## src/rtl/poly_ctrl_pkg.sv

```systemverilog
// Shared definitions for the AMNS polynomial register bank sequencer.
// The SEL_* encodings are also decoded by POLY_reg_bank.
package poly_ctrl_pkg;

  typedef enum logic [2:0] {
    ST_IDLE,
    ST_LOAD,
    ST_COMPUTE,
    ST_WAIT_RES,
    ST_STORE,
    ST_DONE
  } ctrl_state_e;

  localparam logic [1:0] SEL_A   = 2'b00;
  localparam logic [1:0] SEL_B   = 2'b01;
  localparam logic [1:0] SEL_M   = 2'b10;
  localparam logic [1:0] SEL_MP0 = 2'b11;

  // Words in one input section: full polynomials carry N*S words, M'0 only N.
  function automatic int unsigned sec_len(input int unsigned n, input int unsigned s,
                                          input logic [1:0] sel);
    return (sel == SEL_MP0) ? n : n * s;
  endfunction

  function automatic int unsigned cnt_width(input int unsigned v);
    return (v > 1) ? $clog2(v) : 1;
  endfunction

endpackage

```

## src/rtl/poly_reg_bank_ctrl.sv

```systemverilog
// Sequencer: loads A/B/M/M'0 word-serially, drives one multiplication schedule,
// collects S result slices and streams RES back out with back-pressure.
module poly_reg_bank_ctrl
  import poly_ctrl_pkg::*;
#(
  parameter int unsigned WORD_WIDTH = 17,
  parameter int unsigned N          = 5,
  parameter int unsigned S          = 4
) (
  input  logic                  clock,
  input  logic                  reset,
  input  logic                  start_i,
  output logic                  busy_o,
  output logic                  done_o,
  input  logic                  in_valid_i,
  output logic                  in_ready_o,
  input  logic [WORD_WIDTH-1:0] in_data_i,
  output logic                  out_valid_o,
  input  logic                  out_ready_i,
  output logic [WORD_WIDTH-1:0] out_data_o,
  input  logic                  res_valid_i,
  output logic [1:0]            INPUT_reg_sel_o,
  output logic                  INPUT_reg_en_o,
  output logic [WORD_WIDTH-1:0] INPUT_reg_din_o,
  output logic                  load_RES_reg_en_o,
  output logic                  store_RES_reg_en_o,
  output logic [S-1:0]          A_reg_coeff_rot_o,
  output logic                  B_reg_shift_o,
  output logic                  M_reg_shift_o,
  output logic                  M_prime_0_rot_o,
  input  logic [WORD_WIDTH-1:0] RES_reg_dout_i
);

  localparam int unsigned CW = cnt_width(N * S);
  localparam int unsigned JW = cnt_width(S);
  localparam int unsigned IW = cnt_width(N);

  localparam logic [CW-1:0] LAST_WORD = CW'(N * S - 1);
  localparam logic [JW-1:0] LAST_J    = JW'(S - 1);
  localparam logic [IW-1:0] LAST_I    = IW'(N - 1);

  ctrl_state_e   state_q, state_d;
  logic [1:0]    sel_q, sel_d;
  logic [CW-1:0] word_cnt_q, word_cnt_d;
  logic [JW-1:0] j_q, j_d;
  logic [IW-1:0] i_q, i_d;
  logic          last_in_sec;

  assign INPUT_reg_din_o = in_data_i;
  assign out_data_o      = RES_reg_dout_i;
  assign busy_o          = (state_q != ST_IDLE);
  assign last_in_sec     = (word_cnt_q == CW'(sec_len(N, S, sel_q) - 1));

  always_comb begin
    state_d            = state_q;
    sel_d              = sel_q;
    word_cnt_d         = word_cnt_q;
    j_d                = j_q;
    i_d                = i_q;
    done_o             = 1'b0;
    in_ready_o         = 1'b0;
    out_valid_o        = 1'b0;
    INPUT_reg_sel_o    = SEL_A;
    INPUT_reg_en_o     = 1'b0;
    load_RES_reg_en_o  = 1'b0;
    store_RES_reg_en_o = 1'b0;
    A_reg_coeff_rot_o  = '0;
    B_reg_shift_o      = 1'b0;
    M_reg_shift_o      = 1'b0;
    M_prime_0_rot_o    = 1'b0;

    case (state_q)
      ST_IDLE: begin
        if (start_i) begin
          state_d    = ST_LOAD;
          sel_d      = SEL_A;
          word_cnt_d = '0;
          j_d        = '0;
          i_d        = '0;
        end
      end

      ST_LOAD: begin
        in_ready_o      = 1'b1;
        INPUT_reg_sel_o = sel_q;
        INPUT_reg_en_o  = in_valid_i;
        if (in_valid_i) begin
          if (last_in_sec) begin
            word_cnt_d = '0;
            if (sel_q == SEL_MP0) begin
              sel_d   = SEL_A;
              state_d = ST_COMPUTE;
            end else begin
              sel_d = sel_q + 2'd1;
            end
          end else begin
            word_cnt_d = word_cnt_q + CW'(1);
          end
        end
      end

      // j selects the A coefficient section; B/M advance once per full i sweep.
      ST_COMPUTE: begin
        A_reg_coeff_rot_o = S'(1) << j_q;
        M_prime_0_rot_o   = 1'b1;
        if (i_q == LAST_I) begin
          B_reg_shift_o = 1'b1;
          M_reg_shift_o = 1'b1;
          i_d           = '0;
          if (j_q == LAST_J) begin
            j_d     = '0;
            state_d = ST_WAIT_RES;
          end else begin
            j_d = j_q + JW'(1);
          end
        end else begin
          i_d = i_q + IW'(1);
        end
      end

      // j is reused here as the slice counter.
      ST_WAIT_RES: begin
        load_RES_reg_en_o = res_valid_i;
        if (res_valid_i) begin
          if (j_q == LAST_J) begin
            j_d        = '0;
            word_cnt_d = '0;
            state_d    = ST_STORE;
          end else begin
            j_d = j_q + JW'(1);
          end
        end
      end

      ST_STORE: begin
        out_valid_o        = 1'b1;
        store_RES_reg_en_o = out_ready_i;
        if (out_ready_i) begin
          if (word_cnt_q == LAST_WORD) begin
            word_cnt_d = '0;
            state_d    = ST_DONE;
          end else begin
            word_cnt_d = word_cnt_q + CW'(1);
          end
        end
      end

      ST_DONE: begin
        done_o  = 1'b1;
        state_d = ST_IDLE;
      end

      default: state_d = ST_IDLE;
    endcase
  end

  always_ff @(posedge clock) begin
    if (reset) begin
      state_q    <= ST_IDLE;
      sel_q      <= SEL_A;
      word_cnt_q <= '0;
      j_q        <= '0;
      i_q        <= '0;
    end else begin
      state_q    <= state_d;
      sel_q      <= sel_d;
      word_cnt_q <= word_cnt_d;
      j_q        <= j_d;
      i_q        <= i_d;
    end
  end

endmodule
```

## config.mk

```make
export PLATFORM = asap7
export DESIGN_NAME = poly_reg_bank_ctrl
export DESIGN_NICKNAME = d
export VERILOG_FILES = /design/src/rtl/poly_ctrl_pkg.sv /design/src/rtl/poly_reg_bank_ctrl.sv
export SDC_FILE = /design/constraint.sdc
export NUM_CORES = 1
export LEC_CHECK = 0
export BUFFER_PORTS_ARGS = -buffer_cell BUFx2_ASAP7_75t_R
export CAP_MARGIN = 40
export CORE_ASPECT_RATIO = 1.75
export CORE_MARGIN = 1
export CORE_UTILIZATION = 45
export CORNER = BC
export CTS_BUF_LIST = BUFx8_ASAP7_75t_R
export DETAILED_ROUTE_END_ITERATION = 8
export GPL_TIMING_DRIVEN = 0
export PLACE_DENSITY = 0.83
export RECOVER_POWER = 100
export SYNTH_ARGS = -nofsm -noshare
export SYNTH_HDL_FRONTEND = slang
export SYNTH_SLANG_ARGS = --single-unit
```

## constraint.sdc

```tcl
# times in ps, capacitances in fF
create_clock -name clock -period 310 [get_ports clock]
set_input_delay 15.5 -clock clock [delete_from_list [all_inputs] [get_ports clock]]
set_output_delay 15.5 -clock clock [all_outputs]
set_load 2 [all_outputs]
```

==> metrics.md, run 1 <==
| Metric | Value |
|---|---|
| Run status | complete, no violations |
| Number of DRC markers after the initial detailed-route iteration | 17 |
| Startpoint Class | register |
| Post-Syn Nets | 208 |
| Leakage power of the design | 0.0153 uW |
| Setup repair after global routing missed its margin | no |
| Max-cap violations | 0 |
| Launch instance of the worst min-delay path | reset |
| Sequential cell area fraction in the yosys report | 24.4% |
| Final Max Slew Viols | 0 |
| Post-CTS Hold Fix Bufs | 1 |
| Number of unique standard cell types used by synthesis | 30 |
| Overall overflow remaining after global route | 0 |
| Cell-internal power | 282 uW |
| Ant diodes | 0 |
| Register bit count reported by yosys | 15 |
| Highest-count cells in the layout ignoring fill and taps | BUFx2_ASAP7_75t_R (97), INVx1_ASAP7_75t_R (19), AND3x1_ASAP7_75t_R (15), DFFHQNx1_ASAP7_75t_R (15), NAND2x1_ASAP7_75t_R (10) |
| Worst r2r path cells | 8 |
| Number of buffers created by CTS | 3 |
| Overall routing resource usage | 7.53% |
| Max Clock Freq | 3820 MHz |
| Sequential share of power | 23.8% |
| DRT antenna net count | 0 |
| Number of cells produced by synthesis | 168 |
| Reg-to-reg critical path startpoint | state_q[0]$_SDFFE_PP0P_ |
| Data required time at the worst endpoint | 295 ps |
| Synthesized area per cell | 0.107 um2 |
| Final design instance area without fill | 24.2 um2 |
| Hold Path Class | in2reg |
| Period utilisation layout | 84.4% |
| Most common library cell in the layout ignoring fill and taps | BUFx2_ASAP7_75t_R |
| Via-per-instance ratio | 5.68 |
| Sw power | 177 uW |
| Number of clock sinks seen by CTS | 15 |
| Clock transition at the registers of the reported paths | 10 ps |
| Layout net count | 269 |
| Die area | 70.1 um2 |
| Number of hold violations in the final report | 0 |
| Category of the critical setup timing path | reg2out |
| Async set-or-reset flop fraction in the synthesized netlist | 0% |
| Most common flop cell mapped by yosys | DFFHQNx1_ASAP7_75t_R |
| Endpoint arrival time on the critical path | 246 ps |
| Worst slew pin tran | 56.3 ps |
| Number of levels in the clock H-tree | 1 |
| Switching Share | 38.5% |
| Worst Clk Skew | 1.05 ps |
| Fraction of power consumed by the clock network | 15.5% |
| Final critical-path required period | 262 ps |
| Cell Pwr Density | 18900 nW/um2 |
| PostCTS Resize Cnt | 0 |
| Vertical die dimension | 10.4 um |
| Fraction of layout cells with a size suffix above 1 | 57.0% |
| Hold Path End | i_q[2]$_SDFFE_PP0P_ |
| Width of the chip | 6.77 um |
| Core area | 38.1 um2 |
| Layout overhead on the synthesized area | 34.9% |
| Vias in the first global route | 1685 |
| Element type at the critical path end | output pin |
| Largest driver fanout on the critical path | 10 |
| Post-detail-place hpwl | 367 um |
| Worst-case headroom to the max-slew limit | 82.4% |
| Port Buffers | 55 |
| Routed wire length per instance | 1.49 um |
| Maximum number of buffers from clock root to sink | 2 |
| Number of top-level pins | 90 |
| Relative contribution of combinational cells to total power | 60.7% |
| M3 Wirelength | 215 um |
| Post-synthesis cell area | 17.9 um2 |
| Clock network latency to the later pin of the worst-skew pair | 33 ps |
| Cells after DPL | 283 |
| VDD IR max | 5.94 mV |
| Register-to-register path setup slack | 48 ps |
| Instance area at placement | 23.7 um2 |
| Setup repair bufs after CTS | 0 |
| Residual DRC | 0 |
| Routed vias | 1636 |
| Final std cells w/o fill | 288 |
| Wl on M2 | 115 um |
| Pin count of the biggest net entering global routing | 11 |
| Yosys warning total | 1 |
| Std-Cell Rows | 30 |
| Drt first pass iters | 2 |
| Count of cells along the worst hold path | 3 |
| Final total negative setup slack | 0 ps |
| Clock Tree Root | BUFx8_ASAP7_75t_R |
| Final setup vio count | 0 |
| TritonCTS clock tree | built |
| RR Endpoint | word_cnt_q[4]$_SDFFE_PP0P_ |
| Wire length of the first global-routing pass | 678 um |
| Final weighted congestion in routability-driven placement | 0.523 |
| Initial core utilization | 47.2% |
| WL M4 | 60 um |
| Routed Wire Length | 428 um |
-- worst max path at each step --
| stage | startpoint | end | slack [ps] | cells after the start |
|---|---|---|---|---|
| 3_3_place_gp | state_q[2]$_SDFFE_PP0P_ | word_cnt_q[4]$_SDFFE_PP0P_ | 68 | 8 |
| 6_report | state_q[1]$_SDFFE_PP0P_ | M_reg_shift_o | 48 | 7 |
| 5_1_grt | state_q[0]$_SDFFE_PP0P_ | word_cnt_q[4]$_SDFFE_PP0P_ | 42 | 8 |
| 3_5_place_dp | state_q[2]$_SDFFE_PP0P_ | word_cnt_q[4]$_SDFFE_PP0P_ | 67 | 8 |
| 2_1_floorplan | state_q[2]$_SDFFE_PP0P_ | word_cnt_q[4]$_SDFFE_PP0P_ | 76 | 8 |
| 4_1_cts | state_q[1]$_SDFFE_PP0P_ | M_reg_shift_o | 69 | 7 |
-- cell usage after synthesis, types with 2 or more instances --
cell type | number | share of area [%]
AND4x1_ASAP7_75t_R | 3 | 1.7
AO21x1_ASAP7_75t_R | 8 | 3.9
OA21x2_ASAP7_75t_R | 4 | 2.3
INVx1_ASAP7_75t_R | 16 | 3.9
INVx2_ASAP7_75t_R | 2 | 0.65
OR5x1_ASAP7_75t_R | 5 | 3.2
NAND2x1_ASAP7_75t_R | 10 | 4.9
AND3x1_ASAP7_75t_R | 15 | 7.3
AND2x4_ASAP7_75t_R | 3 | 2.4
DFFHQNx1_ASAP7_75t_R | 15 | 24
OAI21x1_ASAP7_75t_R | 3 | 1.9
AND2x2_ASAP7_75t_R | 7 | 3.4
BUFx3_ASAP7_75t_R | 3 | 1.5
AND4x2_ASAP7_75t_R | 2 | 1.3
XOR2x2_ASAP7_75t_R | 2 | 1.8
AOI21x1_ASAP7_75t_R | 3 | 1.9
BUFx2_ASAP7_75t_R | 38 | 15
OR3x4_ASAP7_75t_R | 2 | 1.5
OA211x2_ASAP7_75t_R | 4 | 2.6
AOI211x1_ASAP7_75t_R | 2 | 1.9
OR4x1_ASAP7_75t_R | 2 | 1.1
NOR2x1_ASAP7_75t_R | 5 | 2.4
OR3x1_ASAP7_75t_R | 7 | 3.4
-- worst max-delay path, stage by stage, from the launching register on --
cell	delay, ps
DFFHQNx1_ASAP7_75t_R	39
BUFx2_ASAP7_75t_R	27
INVx1_ASAP7_75t_R	31
AND3x1_ASAP7_75t_R	31
BUFx2_ASAP7_75t_R	27
AND4x1_ASAP7_75t_R	26
BUFx2_ASAP7_75t_R	14
BUFx2_ASAP7_75t_R	14
-- metal layers --
metal	up-vias	track usage, %	part of all wire, %
M3	118	15.7	50
M1	656	-	-
M5	0	4.64	8.4
M7	-	0	0
M2	813	11.9	27
M4	49	4.46	14
M6	0	0	0
-- state kept, by name, summed over array words and instances (netlist names) --
signal / cells
word_cnt_q: 5
i_q: 3
state_q: 3
j_q: 2
sel_q: 2
-- final cells by class --
| cell class | count | area [um2] |
|---|---|---|
| well taps | 60 | 1.75 |
| clock buffers | 3 | 0.525 |
| fillers | 249 | 13.8 |
| plain buffers | 42 | 3.13 |
| clock inverters | 1 | 0.0437 |
| multi-input cells | 93 | 9.52 |
| inverters | 18 | 0.787 |
| repair buffers | 56 | 4.08 |
| flip-flops and latches | 15 | 4.37 |
-- power groups by stage --
stage | registers (uW) | logic, uW | clock network (uW)
after floorplan | 110 | 241 | 0
after global placement | 111 | 283 | 0
after detailed placement | 112 | 284 | 0
after CTS | 110 | 286 | 70.7
after global routing | 110 | 289 | 72.8
final | 109 | 278 | 70.8
-- per-stage QoR --
step / total power (uW) / hold slack [ps] / utilization (%) / worst slack (ps)
floorplan: 351 / 10.2 / - / 75.6
global placement: 395 / 28.0 / 62.3 / 67.7
detailed placement: 396 / 28.5 / 62.3 / 67.1
CTS: 466 / 4.43 / 64.0 / 69.0
global route: 472 / 5.20 / 63.6 / 41.5
finish: 458 / 4.13 / 63.6 / 48.3
-- cell families after synthesis --
kind of cell	after synthesis	synth area share, %
AOI/OAI and AO/OA	25	15.6
xor gates and xnor gates	3	2.68
buffers and inverters	60	22.3
DFF	15	24.4
and+or+nand+nor	65	35.1
(Power assumes the default switching activity.)
==> run 2: changes to the inputs <==
Settings changed: CORE_UTILIZATION 45 to 41, PLACE_DENSITY 0.83 to 0.79.
Clock period 310 ps to 230 ps, I/O delays scaled along.
==> run 2 against run 1 <==
Effect of this change:
- sequential share of layout area down 0.63 points
- hold slack gained 2.4 ps
- sequential power up 35%
- count of clock-buffer cells in the layout stayed put
- utilization is 5.2 points lower
- non-clock buffer count increased by 6
- via count up 1.5%
- clock skew grew 0.26 ps
- highest routed layer unchanged
==> metrics.md, run 2 (same netlist as run 1, synthesis figures left out) <==
| Metric | Value |
|---|---|
| Startpoint Class | register |
| Data required time at the worst endpoint | 257 ps |
| M3 Wirelength | 214 um |
| Hold WS | 6.49 ps |
| Die area | 75.3 um2 |
| Std-Cell Rows | 32 |
| Initial core utilization | 41.8% |
| Total Power | 654 uW |
| Number of buffers created by CTS | 3 |
| Buffering stage count on the worst path with inverters included | 2 |
| TritonCTS clock tree | built |
| Switching Share | 38.1% |
| Most common library cell in the layout ignoring fill and taps | BUFx2_ASAP7_75t_R |
| Largest driver fanout on the critical path | 5 |
| Element type at the critical path end | register |
| Highest-count cells in the layout ignoring fill and taps | BUFx2_ASAP7_75t_R (96), INVx1_ASAP7_75t_R (17), DFFHQNx1_ASAP7_75t_R (15), AND3x1_ASAP7_75t_R (14), NAND2x1_ASAP7_75t_R (10) |
| Ant diodes | 0 |
| Fraction of layout cells with a size suffix above 1 | 59.4% |
| Relative contribution of combinational cells to total power | 62.9% |
| Residual DRC | 0 |
| Worst Clk Skew | 1.31 ps |
| Max Clock Freq | 4420 MHz |
| End-of-flow core utilization | 58.5% |
| Register containing the most flip-flops in the final layout | word_cnt_q |
| Number of hold violations in the final report | 0 |
| Number of flip-flops in the largest register | 5 |
| Final weighted congestion in routability-driven placement | 0.512 |
| Vias in the first global route | 1625 |
| Number of levels in the clock H-tree | 1 |
| Register Area | 4.37 um2 |
| Worst-case headroom to the max-slew limit | 83.5% |
| Via-per-instance ratio | 5.57 |
| Count of cells along the worst hold path | 4 |
| Routed Wire Length | 442 um |
| Worst slew pin tran | 52.8 ps |
| Number of top-level pins | 90 |
| Overall routing resource usage | 6.95% |
| Core area | 42.9 um2 |
| Cell-internal power | 405 uW |
| Layout overhead on the synthesized area | 39.8% |
| Width of the chip | 7.00 um |
| Area of the multi-input gates | 9.59 um2 |
| Wl on M2 | 125 um |
| WL M4 | 66 um |
| Max-cap violations | 0 |
| Clock Tree Root | BUFx8_ASAP7_75t_R |
| DRT antenna net count | 0 |
| Clock network latency to the later pin of the worst-skew pair | 34 ps |
| Overall overflow remaining after global route | 0 |
| Wire length of the first global-routing pass | 677 um |
| Cell Pwr Density | 26100 nW/um2 |
| Register-to-register path setup slack | 4 ps |
| Post-detail-place hpwl | 367 um |
| Hold Path Class | in2reg |
| Vertical die dimension | 10.8 um |
| Number of DRC markers after the initial detailed-route iteration | 36 |
| Highest routed metal layer | M5 |
| Final setup vio count | 0 |
| Routed wire length per instance | 1.48 um |
| Run status | complete, no violations |
| Endpoint arrival time on the critical path | 253 ps |
| Sequence of cells on the critical path | BUFx6f > AND2x4 > OA211x2 > OR5x1 > BUFx3 > OR5x1 > XOR2x2 > AND2x4 |
| Sequential share of power | 22.4% |
| Sw power | 249 uW |
| Filler cell count in the final layout | 260 |
| Pin count of the biggest net entering global routing | 11 |
| Routed vias | 1660 |
| VDD IR max | 9.99 mV |
| Final Max Slew Viols | 0 |
| Drt first pass iters | 2 |
| Layout net count | 275 |
| Slowest stage cell on the critical path | DFFHQNx1_ASAP7_75t_R |
| Critical path's top delay family | simple AND/OR/NAND/NOR gates |
| Period utilisation layout | 98.5% |
| Number of cells on the critical path | 8 |
| Category of the critical setup timing path | reg2reg |
| Final critical-path required period | 226 ps |
| Fraction of power consumed by the clock network | 14.7% |
| Maximum number of buffers from clock root to sink | 2 |
| Longest individual stage delay on the worst path | 40 ps |
| Number of clock sinks seen by CTS | 15 |
| Worst r2r path cells | 8 |
| Clock transition at the registers of the reported paths | 10 ps |
| Leakage power of the design | 0.0163 uW |
| Largest registers | word_cnt_q (5), i_q (3), state_q (3) |
| Port Buffers | 55 |
-- run 2: cell types whose count changed in the layout (fill, tap and decap cells not counted), sizes merged --
cell,previous run,this run
BUF,101,107
-- run 2: worst min-delay path, stage by stage --
cell                 delay (ps)
BUFx2_ASAP7_75t_R            12
OAI21x1_ASAP7_75t_R          11
NAND2x1_ASAP7_75t_R           9
AOI21x1_ASAP7_75t_R           7
-- run 2: metrics by stage --
stage / worst slack [ps] / setup TNS [ps] / instances / cell area, um2
6_report: 3.56 / 0 / 298 / 25.1
2_1_floorplan: 0.356 / 0 / 168 / 17.9
3_3_place_gp: -7.64 / -10.1 / 287 / 23.8
5_1_grt: -0.127 / -0.127 / 298 / 25.1
3_5_place_dp: -9.29 / -12.3 / 287 / 23.8
4_1_cts: 0.873 / 0 / 295 / 24.8
-- run 2: path summary, 6_finish.rpt --
check / to / start
setup / recovery: word_cnt_q[4]$_SDFFE_PP0P_ / state_q[2]$_SDFFE_PP0P_
hold reg to reg: word_cnt_q[3]$_SDFFE_PP0P_ / word_cnt_q[3]$_SDFFE_PP0P_
hold / removal: i_q[2]$_SDFFE_PP0P_ / start_i
setup reg to reg: word_cnt_q[4]$_SDFFE_PP0P_ / state_q[2]$_SDFFE_PP0P_
-- run 2: layer usage --
layer | GRT usage (%) | up-vias
M7 | 0 | -
M6 | 0 | 0
M1 | - | 668
M3 | 14.2 | 142
M2 | 11.5 | 811
M4 | 4.40 | 39
M5 | 4.08 | 0
-- run 2: area by class of cell --
class / count / area share (%)
flip-flops and latches: 15 / 17.4
inverters: 18 / 3.37
repair buffers: 62 / 18.2
clock inverters: 1 / 0.174
plain buffers: 42 / 13.1
multi-input cells: 93 / 38.2
clock buffers: 3 / 2.09
well taps: 64 / 7.44
-- run 2: repair_timing --
item,4_1_cts,5_1_grt
hold endpoints to repair,2,0
gates resized for setup,4,2
setup buffers,1,3
hold buffers,3,0
pin swaps,0,1
gates cloned,0,0
setup endpoints to repair,2,3
-- run 2: power by group through the flow --
stage	registers (uW)	logic, uW	clock network (uW)
after detailed placement	151	383	0
after global routing	148	427	98.7
after CTS	149	393	96.2
final	147	412	96.0
after floorplan	148	324	0
after global placement	150	382	0
==> run 3: changes to the inputs <==
--- a/config.mk
+++ b/config.mk
@@ -9,5 +9,5 @@
 export CAP_MARGIN = 40
 export CORE_ASPECT_RATIO = 1.75
-export CORE_MARGIN = 1
+export CORE_MARGIN = 2
 export CORE_UTILIZATION = 41
 export CORNER = BC
@@ -17,4 +17,5 @@
 export PLACE_DENSITY = 0.79
 export RECOVER_POWER = 100
+export SETUP_SLACK_MARGIN = 15.0
 export SYNTH_ARGS = -nofsm -noshare
 export SYNTH_HDL_FRONTEND = slang
==> constraint.sdc (replaced) <==
# times in ps, capacitances in fF
create_clock -name clock -period 230 [get_ports clock]
set_input_delay 46 -clock clock [delete_from_list [all_inputs] [get_ports clock]]
set_output_delay 46 -clock clock [all_outputs]
set_load 2 [all_outputs]
==> run 3 against run 2 <==
Effect of this change:
- combinational power increased by 21%
- sequential power about the same
- cell count increased by 4.0%
- register-to-register slack about the same
- hold slack improved by 17 ps
- total power increased by 13%
- critical path type is now reg2out
- largest power group unchanged
==> metrics.md, run 3 (same netlist as run 1, synthesis figures left out) <==
| Metric | Value |
|---|---|
| Endpoint arrival time on the critical path | 181 ps |
| Drt first pass iters | 2 |
| Number of DRC markers after the initial detailed-route iteration | 29 |
| M3 Wirelength | 266 um |
| Overall routing resource usage | 5.80% |
| Worst r2r path cells | 8 |
| Wire length of the first global-routing pass | 856 um |
| Element type at the critical path end | output pin |
| Vertical die dimension | 12.8 um |
| RR Endpoint | word_cnt_q[4]$_SDFFE_PP0P_ |
| Vias in the first global route | 1747 |
| Total Power | 741 uW |
| Register Area | 4.37 um2 |
| Overall overflow remaining after global route | 0 |
| Final setup vio count | 0 |
| Startpoint of the worst setup timing path | state_q[1]$_SDFFE_PP0P_ |
| Width of the chip | 9.00 um |
| Maximum number of buffers from clock root to sink | 2 |
| Area of the multi-input gates | 9.59 um2 |
| Number of top-level pins | 90 |
| Capturing element of the worst setup path | M_reg_shift_o |
| Launch instance of the worst min-delay path | reset |
| Pre-CTS setup slack | -6.48 ps |
| VDD IR max | 9.64 mV |
| Final Max Slew Viols | 0 |
| Largest driver fanout on the critical path | 2 |
| Instance area at placement | 23.9 um2 |
| Reg-to-reg critical path startpoint | state_q[2]$_SDFFE_PP0P_ |
| Largest registers | word_cnt_q (5), i_q (3), state_q (3) |
| Clock network latency to the later pin of the worst-skew pair | 34 ps |
| Fraction of layout cells with a size suffix above 1 | 62.5% |
| Clock transition at the registers of the reported paths | 10 ps |
| Initial core utilization | 43.6% |
| Worst Clk Skew | 1.53 ps |
| Run status | complete, no violations |
| Core area | 41.1 um2 |
| Std-Cell Rows | 31 |
| Most common library cell in the layout ignoring fill and taps | BUFx2_ASAP7_75t_R |
| Routed Wire Length | 565 um |
| Final design instance area without fill | 26.6 um2 |
| Residual DRC | 0 |
| Final critical-path required period | 227 ps |
| Ant diodes | 0 |
| Worst slew pin tran | 53.3 ps |
| Setup repair after global routing missed its margin | yes |
| Worst-case headroom to the max-slew limit | 83.4% |
| Via-per-instance ratio | 5.49 |
| Worst-case setup margin in the final layout | 2.99 ps |
| Number of hold violations in the final report | 0 |
| Max Clock Freq | 4410 MHz |
| Port Buffers | 55 |
| DRT antenna net count | 0 |
| Highest-count cells in the layout ignoring fill and taps | BUFx2_ASAP7_75t_R (93), BUFx3_ASAP7_75t_R (18), INVx1_ASAP7_75t_R (16), DFFHQNx1_ASAP7_75t_R (15), AND3x1_ASAP7_75t_R (14) |
| Leakage power of the design | 0.0181 uW |
| Number of clock sinks seen by CTS | 15 |
| TritonCTS clock tree | built |
| Clock Tree Root | BUFx8_ASAP7_75t_R |
| Number of flip-flops in the largest register | 5 |
| Register containing the most flip-flops in the final layout | word_cnt_q |
| Max-cap violations | 0 |
| Layout net count | 289 |
| Number of levels in the clock H-tree | 1 |
| Period utilisation layout | 98.7% |
| Cell Pwr Density | 27900 nW/um2 |
| Post-detail-place hpwl | 459 um |
| Register-to-register path setup slack | 5 ps |
| Hold Path Class | in2reg |
| Final weighted congestion in routability-driven placement | 0.500 |
| Startpoint Class | register |
| Wl on M2 | 167 um |
| Die area | 115 um2 |
| Pin count of the biggest net entering global routing | 11 |
| Data required time at the worst endpoint | 184 ps |
| Routed vias | 1701 |
| Number of buffers created by CTS | 3 |
| Routed wire length per instance | 1.82 um |
| Layout overhead on the synthesized area | 47.9% |
| WL M4 | 96 um |
| Category of the critical setup timing path | reg2out |
| Filler cell count in the final layout | 239 |
## run 3: cell count changes in the layout (fill, tap and decap cells not counted), moves of 2 or more
cell / before / now
BUFx3_ASAP7_75t_R: 5 / 18
INVx2_ASAP7_75t_R: 0 / 2
BUFx6f_ASAP7_75t_R: 2 / 5
AND2x4_ASAP7_75t_R: 3 / 1
INVx3_ASAP7_75t_R: 2 / 0
BUFx2_ASAP7_75t_R: 96 / 93
AND2x2_ASAP7_75t_R: 7 / 9
## run 3: worst max-delay path, stage by stage, from the launching register on
cell and delay (ps):
DFFHQNx1_ASAP7_75t_R 41, BUFx6f_ASAP7_75t_R 18, INVx6_ASAP7_75t_R 6, AND3x4_ASAP7_75t_R 18, BUFx6f_ASAP7_75t_R 12, AND4x1_ASAP7_75t_R 24
BUFx3_ASAP7_75t_R 15, BUFx6f_ASAP7_75t_R 11
## run 3: worst min path at each step
stage                                             to  depth (start not counted)  slack, ps
after global placement    word_cnt_q[3]$_SDFFE_PP0P_                          2         49
after detailed placement  word_cnt_q[3]$_SDFFE_PP0P_                          2         49
after global routing             i_q[2]$_SDFFE_PP0P_                          2         23
after floorplan                  i_q[2]$_SDFFE_PP0P_                          1         41
final                          sel_q[0]$_SDFFE_PP0P_                          2         24
after CTS                      sel_q[0]$_SDFFE_PP0P_                          2         23
## run 3: metal layers
| metal | vias to the layer above | part of all wire [%] | GRT usage, % |
|---|---|---|---|
| M3 | 140 | 47 | 11.5 |
| M5 | 0 | 6.0 | 2.61 |
| M6 | 0 | 0 | 0 |
| M7 | - | 0 | 0 |
| M4 | 39 | 17 | 4.92 |
| M2 | 826 | 30 | 9.55 |
| M1 | 696 | - | - |
## run 3: where the power goes
part           switching, uW  internal [uW]  total (uW)
combinational            217            281         497
clock                   37.3           60.4        97.7
sequential              17.4            128         146
## run 3: layout make-up
type	count	share of cell area, %
Inverter	18	3.29
Clock inverter	1	0.220
Sequential cell	15	16.5
Timing Repair Buffer	76	22.4
Multi-Input combinational cell	93	36.1
Tap cell	62	6.81
Buffer	42	12.7
Clock buffer	3	1.98
## run 3: through the flow
step / util, % / hold slack (ps) / TNS (ps) / instances
after global routing: 64.6 / 23.2 / 0 / 310
after floorplan: - / 40.7 / 0 / 168
after detailed placement: 58.0 / 48.9 / -6.93 / 285
after CTS: 64.0 / 22.9 / 0 / 304
after global placement: 58.0 / 49.0 / -7.82 / 285
final: 64.6 / 23.6 / 0 / 310
## run 3: what timing repair did
| action | in CTS | in global routing |
|---|---|---|
| hold buffers | 0 | 0 |
| gates resized for setup | 20 | 4 |
| setup endpoints to repair | 14 | 15 |
| pin swaps | 3 | 5 |
| setup buffers | 15 | 6 |
